$ cat src/rtl/qos_ingress_shaper_if.sv
// Handshake bundle between the ingress shaper, its upstream source and the
// downstream QoS arbiter port. The shaper uses the slave view; the
// environment (source plus arbiter) uses the master view.
interface qos_ingress_shaper_if #(
  parameter int unsigned DATA_WIDTH = 64,
  parameter int unsigned PRIO_WIDTH = 2
);
  logic                  in_valid;
  logic                  in_ready;
  logic [DATA_WIDTH-1:0] in_data;
  logic [PRIO_WIDTH-1:0] in_prio;
  logic                  req_valid;
  logic [PRIO_WIDTH-1:0] req_prio;
  logic [DATA_WIDTH-1:0] req_data;
  logic                  grant_ack;

  modport master (
    output in_valid, in_data, in_prio, grant_ack,
    input  in_ready, req_valid, req_prio, req_data
  );

  modport slave (
    input  in_valid, in_data, in_prio, grant_ack,
    output in_ready, req_valid, req_prio, req_data
  );
endinterface

$ cat src/rtl/qos_ingress_shaper.sv
// Per-port ingress shaper: small flit FIFO, token-bucket rate limiter and
// head-of-line age escalation feeding one port of the NoC QoS arbiter.
module qos_ingress_shaper #(
  parameter int unsigned DATA_WIDTH  = 64,
  parameter int unsigned PRIO_WIDTH  = 2,
  parameter int unsigned DEPTH       = 8,
  parameter int unsigned TOKEN_WIDTH = 16,
  parameter int unsigned AGE_LIMIT   = 255,
  parameter int unsigned AGE_WIDTH   = 8
) (
  input  logic                    clk,
  input  logic                    rst_n,
  qos_ingress_shaper_if.slave     bus,
  input  logic [TOKEN_WIDTH-1:0]  cfg_rate,
  input  logic [TOKEN_WIDTH-1:0]  cfg_burst,
  input  logic [TOKEN_WIDTH-1:0]  cfg_cost,
  output logic [TOKEN_WIDTH-1:0]  token_level,
  output logic [$clog2(DEPTH):0]  fifo_count,
  output logic [1:0]              shaper_status
);

  localparam int unsigned PTR_W = $clog2(DEPTH);
  localparam int unsigned CNT_W = PTR_W + 1;

  typedef enum logic [1:0] {
    ST_IDLE      = 2'd0,
    ST_THROTTLED = 2'd1,
    ST_REQUEST   = 2'd2,
    ST_AGED      = 2'd3
  } status_e;

  logic [DATA_WIDTH-1:0]  data_mem [DEPTH];
  logic [PRIO_WIDTH-1:0]  prio_mem [DEPTH];
  logic [PTR_W-1:0]       wr_ptr;
  logic [PTR_W-1:0]       rd_ptr;
  logic [CNT_W-1:0]       count;
  logic [TOKEN_WIDTH-1:0] tokens;
  logic [TOKEN_WIDTH-1:0] tokens_next;
  logic [AGE_WIDTH-1:0]   age;
  logic [TOKEN_WIDTH:0]   t_spent;
  logic [TOKEN_WIDTH:0]   t_refill;
  logic                   empty;
  logic                   full;
  logic                   aged;
  logic                   can_pay;
  logic                   push;
  logic                   fire;
  status_e                status;

  // Handshake qualifiers, all derived from registered state plus the strobes.
  always_comb begin
    empty   = (count == '0);
    full    = (count == CNT_W'(DEPTH));
    aged    = (age == AGE_WIDTH'(AGE_LIMIT));
    can_pay = (tokens >= cfg_cost);
    push    = bus.in_valid && !full;
    fire    = !empty && can_pay && bus.grant_ack;
  end

  // Bucket update at one extra bit: spend on fire, refill, clip to ceiling.
  always_comb begin
    t_spent     = {1'b0, tokens} - (fire ? {1'b0, cfg_cost} : '0);
    t_refill    = t_spent + {1'b0, cfg_rate};
    tokens_next = (t_refill > {1'b0, cfg_burst}) ? cfg_burst
                                                 : t_refill[TOKEN_WIDTH-1:0];
  end

  // Pointers, occupancy, token bucket and head age.
  always_ff @(posedge clk or negedge rst_n) begin
    if (!rst_n) begin
      wr_ptr <= '0;
      rd_ptr <= '0;
      count  <= '0;
      tokens <= '0;
      age    <= '0;
    end else begin
      if (push) wr_ptr <= wr_ptr + 1'b1;
      if (fire) rd_ptr <= rd_ptr + 1'b1;
      case ({push, fire})
        2'b10:   count <= count + 1'b1;
        2'b01:   count <= count - 1'b1;
        default: count <= count;
      endcase
      tokens <= tokens_next;
      if (empty || fire) age <= '0;
      else if (!aged)    age <= age + 1'b1;
    end
  end

  // Flit storage; contents are don't-care until written, so no reset.
  always_ff @(posedge clk) begin
    if (push) begin
      data_mem[wr_ptr] <= bus.in_data;
      prio_mem[wr_ptr] <= bus.in_prio;
    end
  end

  // Head status decode and output drive; head fields are masked while empty.
  always_comb begin
    status = ST_IDLE;
    if (empty)        status = ST_IDLE;
    else if (aged)    status = ST_AGED;
    else if (!can_pay) status = ST_THROTTLED;
    else              status = ST_REQUEST;

    bus.in_ready  = !full;
    bus.req_valid = !empty && can_pay;
    bus.req_prio  = empty ? '0 : (aged ? '1 : prio_mem[rd_ptr]);
    bus.req_data  = empty ? '0 : data_mem[rd_ptr];
    token_level   = tokens;
    fifo_count    = count;
    shaper_status = status;
  end

endmodule

$ cat src/flat_wrapper.sv
// flat-port wrapper written by rule: the top's interface ports become plain ports
module qos_ingress_shaper_flat 
#(
  parameter int unsigned DATA_WIDTH  = 64,
  parameter int unsigned PRIO_WIDTH  = 2,
  parameter int unsigned DEPTH       = 8,
  parameter int unsigned TOKEN_WIDTH = 16,
  parameter int unsigned AGE_LIMIT   = 255,
  parameter int unsigned AGE_WIDTH   = 8
)
  (clk, rst_n, cfg_rate, cfg_burst, cfg_cost, token_level, fifo_count, shaper_status, bus_in_valid, bus_in_data, bus_in_prio, bus_grant_ack, bus_in_ready, bus_req_valid, bus_req_prio, bus_req_data);
  qos_ingress_shaper_if #(.DATA_WIDTH(DATA_WIDTH), .PRIO_WIDTH(PRIO_WIDTH)) bus_i ();
  input  logic clk;
  input  logic rst_n;
  input  logic [TOKEN_WIDTH-1:0] cfg_rate;
  input  logic [TOKEN_WIDTH-1:0] cfg_burst;
  input  logic [TOKEN_WIDTH-1:0] cfg_cost;
  output logic [TOKEN_WIDTH-1:0] token_level;
  output logic [$clog2(DEPTH):0] fifo_count;
  output logic [1:0] shaper_status;
  input wire logic [$bits(bus_i.in_valid)-1:0] bus_in_valid;
  input wire logic [$bits(bus_i.in_data)-1:0] bus_in_data;
  input wire logic [$bits(bus_i.in_prio)-1:0] bus_in_prio;
  input wire logic [$bits(bus_i.grant_ack)-1:0] bus_grant_ack;
  output wire logic [$bits(bus_i.in_ready)-1:0] bus_in_ready;
  output wire logic [$bits(bus_i.req_valid)-1:0] bus_req_valid;
  output wire logic [$bits(bus_i.req_prio)-1:0] bus_req_prio;
  output wire logic [$bits(bus_i.req_data)-1:0] bus_req_data;
  assign bus_i.in_valid = bus_in_valid;
  assign bus_i.in_data = bus_in_data;
  assign bus_i.in_prio = bus_in_prio;
  assign bus_i.grant_ack = bus_grant_ack;
  assign bus_in_ready = bus_i.in_ready;
  assign bus_req_valid = bus_i.req_valid;
  assign bus_req_prio = bus_i.req_prio;
  assign bus_req_data = bus_i.req_data;
  qos_ingress_shaper #(.DATA_WIDTH(DATA_WIDTH), .PRIO_WIDTH(PRIO_WIDTH), .DEPTH(DEPTH), .TOKEN_WIDTH(TOKEN_WIDTH), .AGE_LIMIT(AGE_LIMIT), .AGE_WIDTH(AGE_WIDTH)) u_core (.clk(clk), .rst_n(rst_n), .bus(bus_i), .cfg_rate(cfg_rate), .cfg_burst(cfg_burst), .cfg_cost(cfg_cost), .token_level(token_level), .fifo_count(fifo_count), .shaper_status(shaper_status));
endmodule
$ cat config.mk
export PLATFORM = ihp-sg13g2
export DESIGN_NAME = qos_ingress_shaper_flat
export DESIGN_NICKNAME = d
export VERILOG_FILES = /design/src/rtl/qos_ingress_shaper_if.sv /design/src/rtl/qos_ingress_shaper.sv /design/src/flat_wrapper.sv
export SDC_FILE = /design/constraint.sdc
export NUM_CORES = 1
export LEC_CHECK = 0
export ABC_CLOCK_PERIOD_IN_PS = 6550
export BUFFER_PORTS_ARGS = -buffer_cell sg13g2_buf_2
export CAP_MARGIN = 20
export CORE_ASPECT_RATIO = 1.75
export CORE_UTILIZATION = 55
export CTS_BUF_LIST = sg13g2_buf_16
export CTS_CLUSTER_DIAMETER = 100
export CTS_CLUSTER_SIZE = 5
export DETAILED_ROUTE_END_ITERATION = 8
export PLACE_DENSITY = 0.78
export SKIP_CTS_REPAIR_TIMING = 1
export SYNTH_ARGS = -nofsm -noshare
export SYNTH_HDL_FRONTEND = slang
export SYNTH_SLANG_ARGS = --single-unit
$ cat constraint.sdc
create_clock -name clk -period 6.55 [get_ports clk]
set_input_delay 0.9825 -clock clk [delete_from_list [all_inputs] [get_ports clk]]
set_output_delay 0.9825 -clock clk [all_outputs]
set_load 0.1 [all_outputs]
# == Yosys cells after proc, flatten, opt, wreduce, memory -nomap -nowiden ==
# Memory sizes are Yosys's and may differ from the RTL's.
# Cells that the tools add are included.
# classes
n_lt_le_gt_ge,2
n_reduce_logical,8
muxes,13
n_eq_ne,5
add_sub_neg,7
# op_table
op,n
64-bit two-way mux,1
16-bit two-way mux,2
17-bit by 16-bit adder with 17-bit output,1
17-bit by 16-bit greater-than comparator with 1-bit output,1
16-bit by 17-bit subtractor with 17-bit output,1
16-bit >= comparator,1
8-bit two-way mux,2
2-bit two-way mux,5
"8-bit by 1-bit adder with 8-bit output, second input constant",1
"8-bit equality test, second input constant",1
4-bit one-hot mux with 2 select lines,1
"3-bit by 1-bit adder with 3-bit output, second input constant",2
"4-bit by 1-bit adder with 4-bit output, second input constant",1
"4-bit equality test, second input constant",1
4-bit zero test,1
"4-bit by 1-bit subtractor with 4-bit output, second input constant",1
1-bit logical AND,3
"2-bit by 1-bit equality test with 1-bit output, second input constant",1
"2-bit equality test, second input constant",1
1-bit zero test,2
1-bit two-way mux,2
"2-bit inequality test, second input constant",1
2-bit nonzero test,1
1-bit logical OR,1
# totals
register_bits,34
ram_bits,528
input_bits,118
memories,2
# mem_list
memory,words,word_bits,rd,rd_clocked_by_memory_dff,wr,line,rtl
u_core.data_mem,8,64,1,0,1,qos_ingress_shaper.sv:32,logic [DATA_WIDTH-1:0] data_mem [DEPTH];
u_core.prio_mem,8,2,1,0,1,qos_ingress_shaper.sv:33,logic [PRIO_WIDTH-1:0] prio_mem [DEPTH];

# == Logic depth before layout (Yosys ltp) ==
# Gate-level depths: netlist (run 1).
# depth
depth_word,9
mapped_depth,33
depth_no_buf,21

# == Least setup slack after synthesis (run 1) ==
# OpenSTA, ideal clock, no wires.
# synth_path
path_type,input -> register
startpoint,in cfg_cost[10]
endpoint,reg u_core.tokens[11] (netlist: u_core.token_level[11])
t_required_ns,6.428
arrival_time_ns,4.413
setup_slack_ns,2.015
cell_stages,31
cell_sequence,buf_4 > nor2b_1 > or4_1 > or2_1 > or4_1 > nand3b_1 > buf_8 > nand4_1 > buf_2 > a221oi_1 > or3_1 > buf_2 > o21ai_1 > a221oi_1 > nand3_1 > buf_4 > nand3_1 > and4_1 > buf_4 > nand3_1 > buf_1 > and4_1 > or4_1 > buf_2 > nor4_2 > a221oi_1 > a21o_1 > nand3b_1 > buf_4 > buf_16 > mux2_1
# synth_via
elab_chain_len,8
# synth_rtl
element,line,rtl
"start, declared",flat_wrapper.sv:17,input logic [TOKEN_WIDTH-1:0] cfg_cost;
16-bit >= comparator,qos_ingress_shaper.sv:55,can_pay = (tokens >= cfg_cost);
1-bit logical AND (2 in a row),qos_ingress_shaper.sv:57,fire = !empty && can_pay && bus.grant_ack;
16-bit two-way mux *,qos_ingress_shaper.sv:62,"t_spent = {1'b0, tokens} - (fire ? {1'b0, cfg_cost} : '0);"
16-bit by 17-bit subtractor with 17-bit output *,qos_ingress_shaper.sv:62,
17-bit by 16-bit adder with 17-bit output *,qos_ingress_shaper.sv:63,"t_refill = t_spent + {1'b0, cfg_rate};"
17-bit by 16-bit greater-than comparator with 1-bit output,qos_ingress_shaper.sv:64,"tokens_next = (t_refill > {1'b0, cfg_burst}) ? cfg_burst"
16-bit two-way mux *,qos_ingress_shaper.sv:64,
net u_core.tokens_next[11],qos_ingress_shaper.sv:38,logic [TOKEN_WIDTH-1:0] tokens_next;
"end signal, assigned",qos_ingress_shaper.sv:84,tokens <= tokens_next;
"end, declared",qos_ingress_shaper.sv:37,logic [TOKEN_WIDTH-1:0] tokens;
# The timed path passes the listed nets; every way through them passes the cells marked *.
# A chain may end at the register's enable or synchronous reset.

# == Final worst setup path (run 1) ==
# layout_path
startpoint,in cfg_cost[0]
endpoint,reg u_core.tokens[1] (netlist: u_core.token_level[1])
# Same word-level chain as after synthesis.

==> results of run 1 <==
-- stage by stage --
stage / std cells / area (um2) / hold slack, ns / setup slack, ns
2_1_floorplan: 2870 / 56500 / 0.270 / 2.01
3_3_place_gp: 2973 / 57300 / 0.280 / 0.874
3_5_place_dp: 2973 / 57300 / 0.299 / 0.727
4_1_cts: 3151 / 65300 / 0.304 / 1.15
5_1_grt: 3151 / 65300 / 0.318 / 0.742
6_report: 3151 / 65300 / 0.306 / 0.965
-- sequential cells by signal, indices dropped and copies added (netlist names) --
register	cells
u_core.data_mem	512
u_core.prio_mem	16
u_core.token_level	16
u_core.age	8
u_core.fifo_count	4
u_core.rd_ptr	3
u_core.wr_ptr	3
-- cell families (layout without fill, tap and decap cells) --
group           Yosys count  in the layout  share of synthesized area
xor+xnor                 68             68                     0.0187
other cells               1            528                   0.000138
mux                     679            679                      0.284
simple gates            469            469                     0.0797
flops                   562            562                      0.523
compound gates          233            233                     0.0443
buf+inv                 331            612                     0.0505
-- area by class of cell --
class	count	area, um2
fill	3897	29000
sequential	562	27500
multi-input combinational	1449	22500
clock buffer	177	8030
tie	528	3830
timing repair buffer	389	3210
inverter	45	247
clock inverter	1	10.9
-- routing by layer --
layer,vias to the layer above,share of wire
Metal1,10003,-
Metal2,9371,0.57
Metal3,522,0.39
Metal4,3,0.036
Metal5,-,0.00015
-- placed cells by master (no fill, tap or decap), drive strengths merged --
cell type  instances
a21o              15
a21oi            119
a221oi            21
a22oi             24
and2              27
and3              14
and4               7
buf              566
dfrbpq           562
inv               46
mux2             547
mux4             132
nand2            130
nand2b            83
nand3             31
nand3b             7
nand4             12
nor2              57
nor2b             20
nor3              36
nor4              13
o21ai             54
or2               14
or3               11
or4                7
tiehi            528
xnor2             43
xor2              25
-- how the worst max path moves through the flow --
| stage | from | end | slack [ns] | depth (start not counted) |
|---|---|---|---|---|
| after floorplan | cfg_cost[10] | u_core.token_level[11] | 2.01 | 31 |
| after global placement | cfg_cost[0] | u_core.token_level[1] | 0.87 | 26 |
| after detailed placement | cfg_cost[0] | u_core.token_level[1] | 0.73 | 26 |
| after CTS | cfg_cost[0] | u_core.token_level[1] | 1.15 | 26 |
| after global routing | cfg_cost[2] | u_core.token_level[1] | 0.74 | 26 |
| final | cfg_cost[0] | u_core.token_level[1] | 0.96 | 26 |
-- worst min-delay path: stages, from the launching register on --
cell and delay, ns:
dfrbpq_1 0.18, a21oi_1 0.06, nor2_1 0.03
==> key figures, run 1 <==
GRT
  • Global-route wire length before repair: 156 mm
  • GR Metal2 Demand/Resource: 0.299
  • Gr busiest metal: Metal2
  • Initial antenna violation count: 0
  • GRT overflow: 0
  • Vias in the first global route: slightly above 20k
  • Pin count of the biggest net entering global routing: 17
  • Metal4 GRT Util: 0.00537
  • GRT Overall Usage: 0.111
  • Global Route Metal3 Usage: 0.153

Synth
  • Netlist cell types: about 40
  • Synth area leaders: dfrbpq_1, mux2_1, mux4_1, buf_1, a21oi_1
  • Most frequent cell after synthesis: dfrbpq_1
  • Cells after synthesis: around 2.3k
  • Share of the synthesized area in the top cell type: 0.523
  • Post-synthesis sequential area ratio: 0.523
  • Syn Area/Cell: 22.5 um2
  • Synth area leader: dfrbpq_1
  • Synth warn: 1
  • Main synth FF type: dfrbpq_1
  • Seq cells post-synth: around 560
  • Synth Cell Area: between 50000 and 60000 um2
  • Synth top cells by count: dfrbpq_1, mux2_1, buf_1

Worst setup path
  • CP delay by family, top: compound AO/OA/AOI/OAI gates
  • Worst Path Class, Setup: primary input to flip-flop
  • Worst path buffer plus inverter count: 5
  • Worst R2R Setup Slack: about 1.4 ns
  • CP peak stage delay: roughly 0.45 ns
  • Crit start category: primary input
  • Critical path required time: roughly 6.8 ns
  • CP max FO: 8
  • CP dominant cell by count: a221oi_1
  • Critical path endpoint category: flip-flop
  • Worst reg2reg endpoint: u_core.token_level[1]
  • CP max-delay cell: a221oi_1
  • R2r startpoint: u_core.token_level[12]
  • WP data arrival: approximately 5.9 ns
  • FF-to-FF path depth: 26

Die
  • Die Wd: roughly 270 um
  • Initial Utilization: 0.558
  • Tap cells: 0
  • Die Y: 444 um
  • Io pins: 208
  • Die area: 120000 um2
  • # rows: 107
  • Core area: between 90000 and 100000 um2

STA
  • Final Hold Viols: 0
  • Pins over their fanout limit: 1
  • FMAX: ~180 MHz
  • Final Critical Period: 5.59 ns
  • Worst rel slew slack: 0.787
  • Max-slew violations: 0
  • Setup TNS: 0 ns
  • RSZ-0062 raised after global routing: false
  • Period utilisation layout: 0.853
  • Final setup viols: 0
  • Worst-case clock skew: between 0.009 and 0.01 ns
  • Worst-Margin Slew: 0.535 ns

Clock tree
  • Worst skew pair latency: 0.38 ns
  • H-Tree Depth: 5
  • Root Buffer: buf_16
  • Cts bufs inserted: ~160
  • CTS tree: built
  • Clock-pin slew on the worst setup and hold paths: 0.02 ns
  • Max clock buf depth: 4
  • Num Clock Sinks: 562

Outcome
  • Outcome: complete, but fails checks
  • Failing checks: fanout limit

Detailed routing
  • Metal3 wire len: around 40 mm
  • DRC: 0
  • Vias per cell: roughly 6.3
  • WL Metal4: between 3 and 4 mm
  • Final ANT Viol Nets: 0
  • Avg WL per Cell: roughly 33 um
  • DRT Metal2 WL: about 59 mm
  • Via count: 19.9k
  • Drt first-iter violations: ~1.1k
  • WL final: a little over 100 mm
  • Pre-antenna DRT Iters: 5

Finish
  • Antenna Cells: 0
  • Nets@finish: 3255
  • Ratio of cells with drive above 1 in the final layout: 0.126
  • Area Overhead vs Synth: 24.0%
  • Post-Route Utilization: 0.692

Hold path
  • Hold path start: u_core.age[7]
  • Hold Path Sink: u_core.age[7]
  • WHS Path Cells: 2
  • Worst hold path class: flip-flop to flip-flop

Job
  • Max-Cap Viols: 0

Placed design
  • Routability cong.: 0.502
  • PortBufs: roughly 210
  • Dpl hpwl: 75.0 mm
Power of run 1 is not shown: default switching activity piles up to over one toggle a cycle in this logic, so the estimate is an artifact.
==> run 2: changes to the inputs <==
- CORE_MARGIN: not set -> 24
- CORE_UTILIZATION: 55 -> 50
- PLACE_DENSITY: 0.78 -> 0.72
==> key figures, run 2 (same netlist as run 1, synthesis figures left out) <==
Outcome
  • Outcome: complete, but fails checks
  • Failing checks: fanout limit

Finish
  • Fillers: 4716 (+21%)
  • Max reg flops: 512 (unchanged)
  • Ratio of cells with drive above 1 in the final layout: 0.126 (about the same)
  • Most common cell after layout, fill and taps aside: dfrbpq_1
  • Most frequent cells in the layout: dfrbpq_1, mux2_1, tiehi, buf_2, buf_16
  • Nets@finish: 3248 (-0.22%)
  • Antenna Cells: 0 (unchanged)
  • Area Overhead vs Synth: 23.9% (about the same)
  • Largest Register: u_core.data_mem

STA
  • RSZ-0062 raised after global routing: false
  • FMAX: 180 MHz (+0.41%)
  • Worst rel slew slack: 0.678 (-0.108)
  • Final Critical Period: 5.56 ns (-0.0229 ns)
  • Max-slew violations: 0 (unchanged)
  • Period utilisation layout: 0.849 (-0.00350)
  • Worst-case clock skew: 0.0149 ns (+0.00585 ns)
  • Final Hold Viols: 0 (unchanged)
  • Setup TNS: 0 ns (unchanged)
  • Final setup viols: 0 (unchanged)
  • Worst-Margin Slew: 0.806 ns (+0.271 ns)
  • Pins over their fanout limit: 1 (unchanged)

Worst setup path
  • CP max FO: 8 (unchanged)
  • WP data arrival: 5.83 ns (-0.02 ns)
  • CP max-delay cell: a221oi_1
  • Worst path buffer plus inverter count: 5 (unchanged)
  • Worst Path Class, Setup: primary input to flip-flop
  • Worst reg2reg endpoint: u_core.token_level[6]
  • Worst R2R Setup Slack: 1.39 ns (+0.04 ns)
  • Worst setup path startpoint: cfg_cost[12]
  • CP delay by family, top: compound AO/OA/AOI/OAI gates
  • FF-to-FF path depth: 25 (-3.8%)
  • Critical path endpoint category: flip-flop
  • CP peak stage delay: 0.41 ns (-0.04 ns)
  • R2r startpoint: u_core.token_level[15]
  • Crit start category: primary input
  • Critical path required time: 6.81 ns (about the same)

Detailed routing
  • WL final: 102 mm (-0.43%)
  • Pre-antenna DRT Iters: 5 (unchanged)
  • Avg WL per Cell: 32.5 um (-0.20%)
  • DRC: 0 (unchanged)
  • Final ANT Viol Nets: 0 (unchanged)
  • Drt first-iter violations: 1140 (+6.2%)
  • Vias per cell: 6.21 (-1.7%)
  • Via count: 19.5k (-2.0%)

Die
  • Io pins: 208 (unchanged)
  • Die area: 140000 um2 (+17%)
  • Initial Utilization: 0.507 (-0.0510)
  • Die Y: 477 um (+7.4%)
  • # rows: 112 (+4.7%)
  • Die Wd: 293 um (+9.1%)
  • Core area: 104000 um2 (+10%)
  • Tap cells: 0 (unchanged)

Clock tree
  • Root Buffer: buf_16
  • CTS tree: built
  • Cts bufs inserted: 162 (unchanged)
  • Worst skew pair latency: 0.39 ns (about the same)
  • Max clock buf depth: 4 (unchanged)
  • Clock-pin slew on the worst setup and hold paths: 0.02 ns (about the same)
  • H-Tree Depth: 5 (unchanged)
  • Num Clock Sinks: 562 (unchanged)

GRT
  • Vias in the first global route: 20.8k (+0.37%)
  • Pin count of the biggest net entering global routing: 17 (unchanged)
  • Global-route wire length before repair: 156 mm (-0.29%)
  • GRT Overall Usage: 0.0946 (-0.0160)
  • Initial antenna violation count: 0 (unchanged)
  • GRT overflow: 0 (unchanged)

Placed design
  • PortBufs: 207 (unchanged)
  • Routability cong.: 0.524 (+4.5%)
  • Dpl hpwl: 75.9 mm (+1.2%)

Hold path
  • Worst hold path class: flip-flop to flip-flop
  • Hold path start: u_core.wr_ptr[0]
  • Hold Path Sink: u_core.wr_ptr[0]
  • WHS Path Cells: 1 (-1)

Job
  • Max-Cap Viols: 0 (unchanged)
## run 2: changes by cell type in the layout (fill, tap and decap cells not counted), sizes merged
cell	previous run	this run
buf	566	559
## run 2: worst max-delay path by stage
stage	endpoint	slack, ns	depth (start not counted)
final	u_core.token_level[6]	0.99	26
after detailed placement	u_core.token_level[5]	0.70	26
after CTS	u_core.token_level[0]	1.14	26
after global routing	u_core.token_level[5]	0.68	26
after global placement	u_core.token_level[1]	0.82	26
after floorplan	u_core.token_level[11]	2.01	31
## run 2: metrics by stage
stage | instance area, um2 | setup slack, ns | utilization | hold slack, ns | instances
5_1_grt | 65300 | 0.676 | 0.629 | 0.322 | 3144
4_1_cts | 65300 | 1.14 | 0.629 | 0.303 | 3144
3_5_place_dp | 57200 | 0.703 | 0.551 | 0.294 | 2966
6_report | 65300 | 0.988 | 0.629 | 0.306 | 3144
2_1_floorplan | 56500 | 2.01 | - | 0.270 | 2870
3_3_place_gp | 57200 | 0.816 | 0.551 | 0.283 | 2966
## run 2: metal layers
layer   GRT usage  wire length [um]
Metal4    0.00157              2540
Metal3      0.138             41800
Metal5          0                11
Metal2      0.249             57900
## run 2: final cells by class
cell class | count | area [um2] | area share
multi-input cells | 1449 | 22500 | 0.344
repair buffers | 382 | 3150 | 0.0482
clock inverters | 1 | 10.9 | 0.000167
flip-flops and latches | 562 | 27500 | 0.422
inverters | 45 | 247 | 0.00378
clock buffers | 177 | 8030 | 0.123
tie cells | 528 | 3830 | 0.0587
Power of run 2 is left out for the same reason.
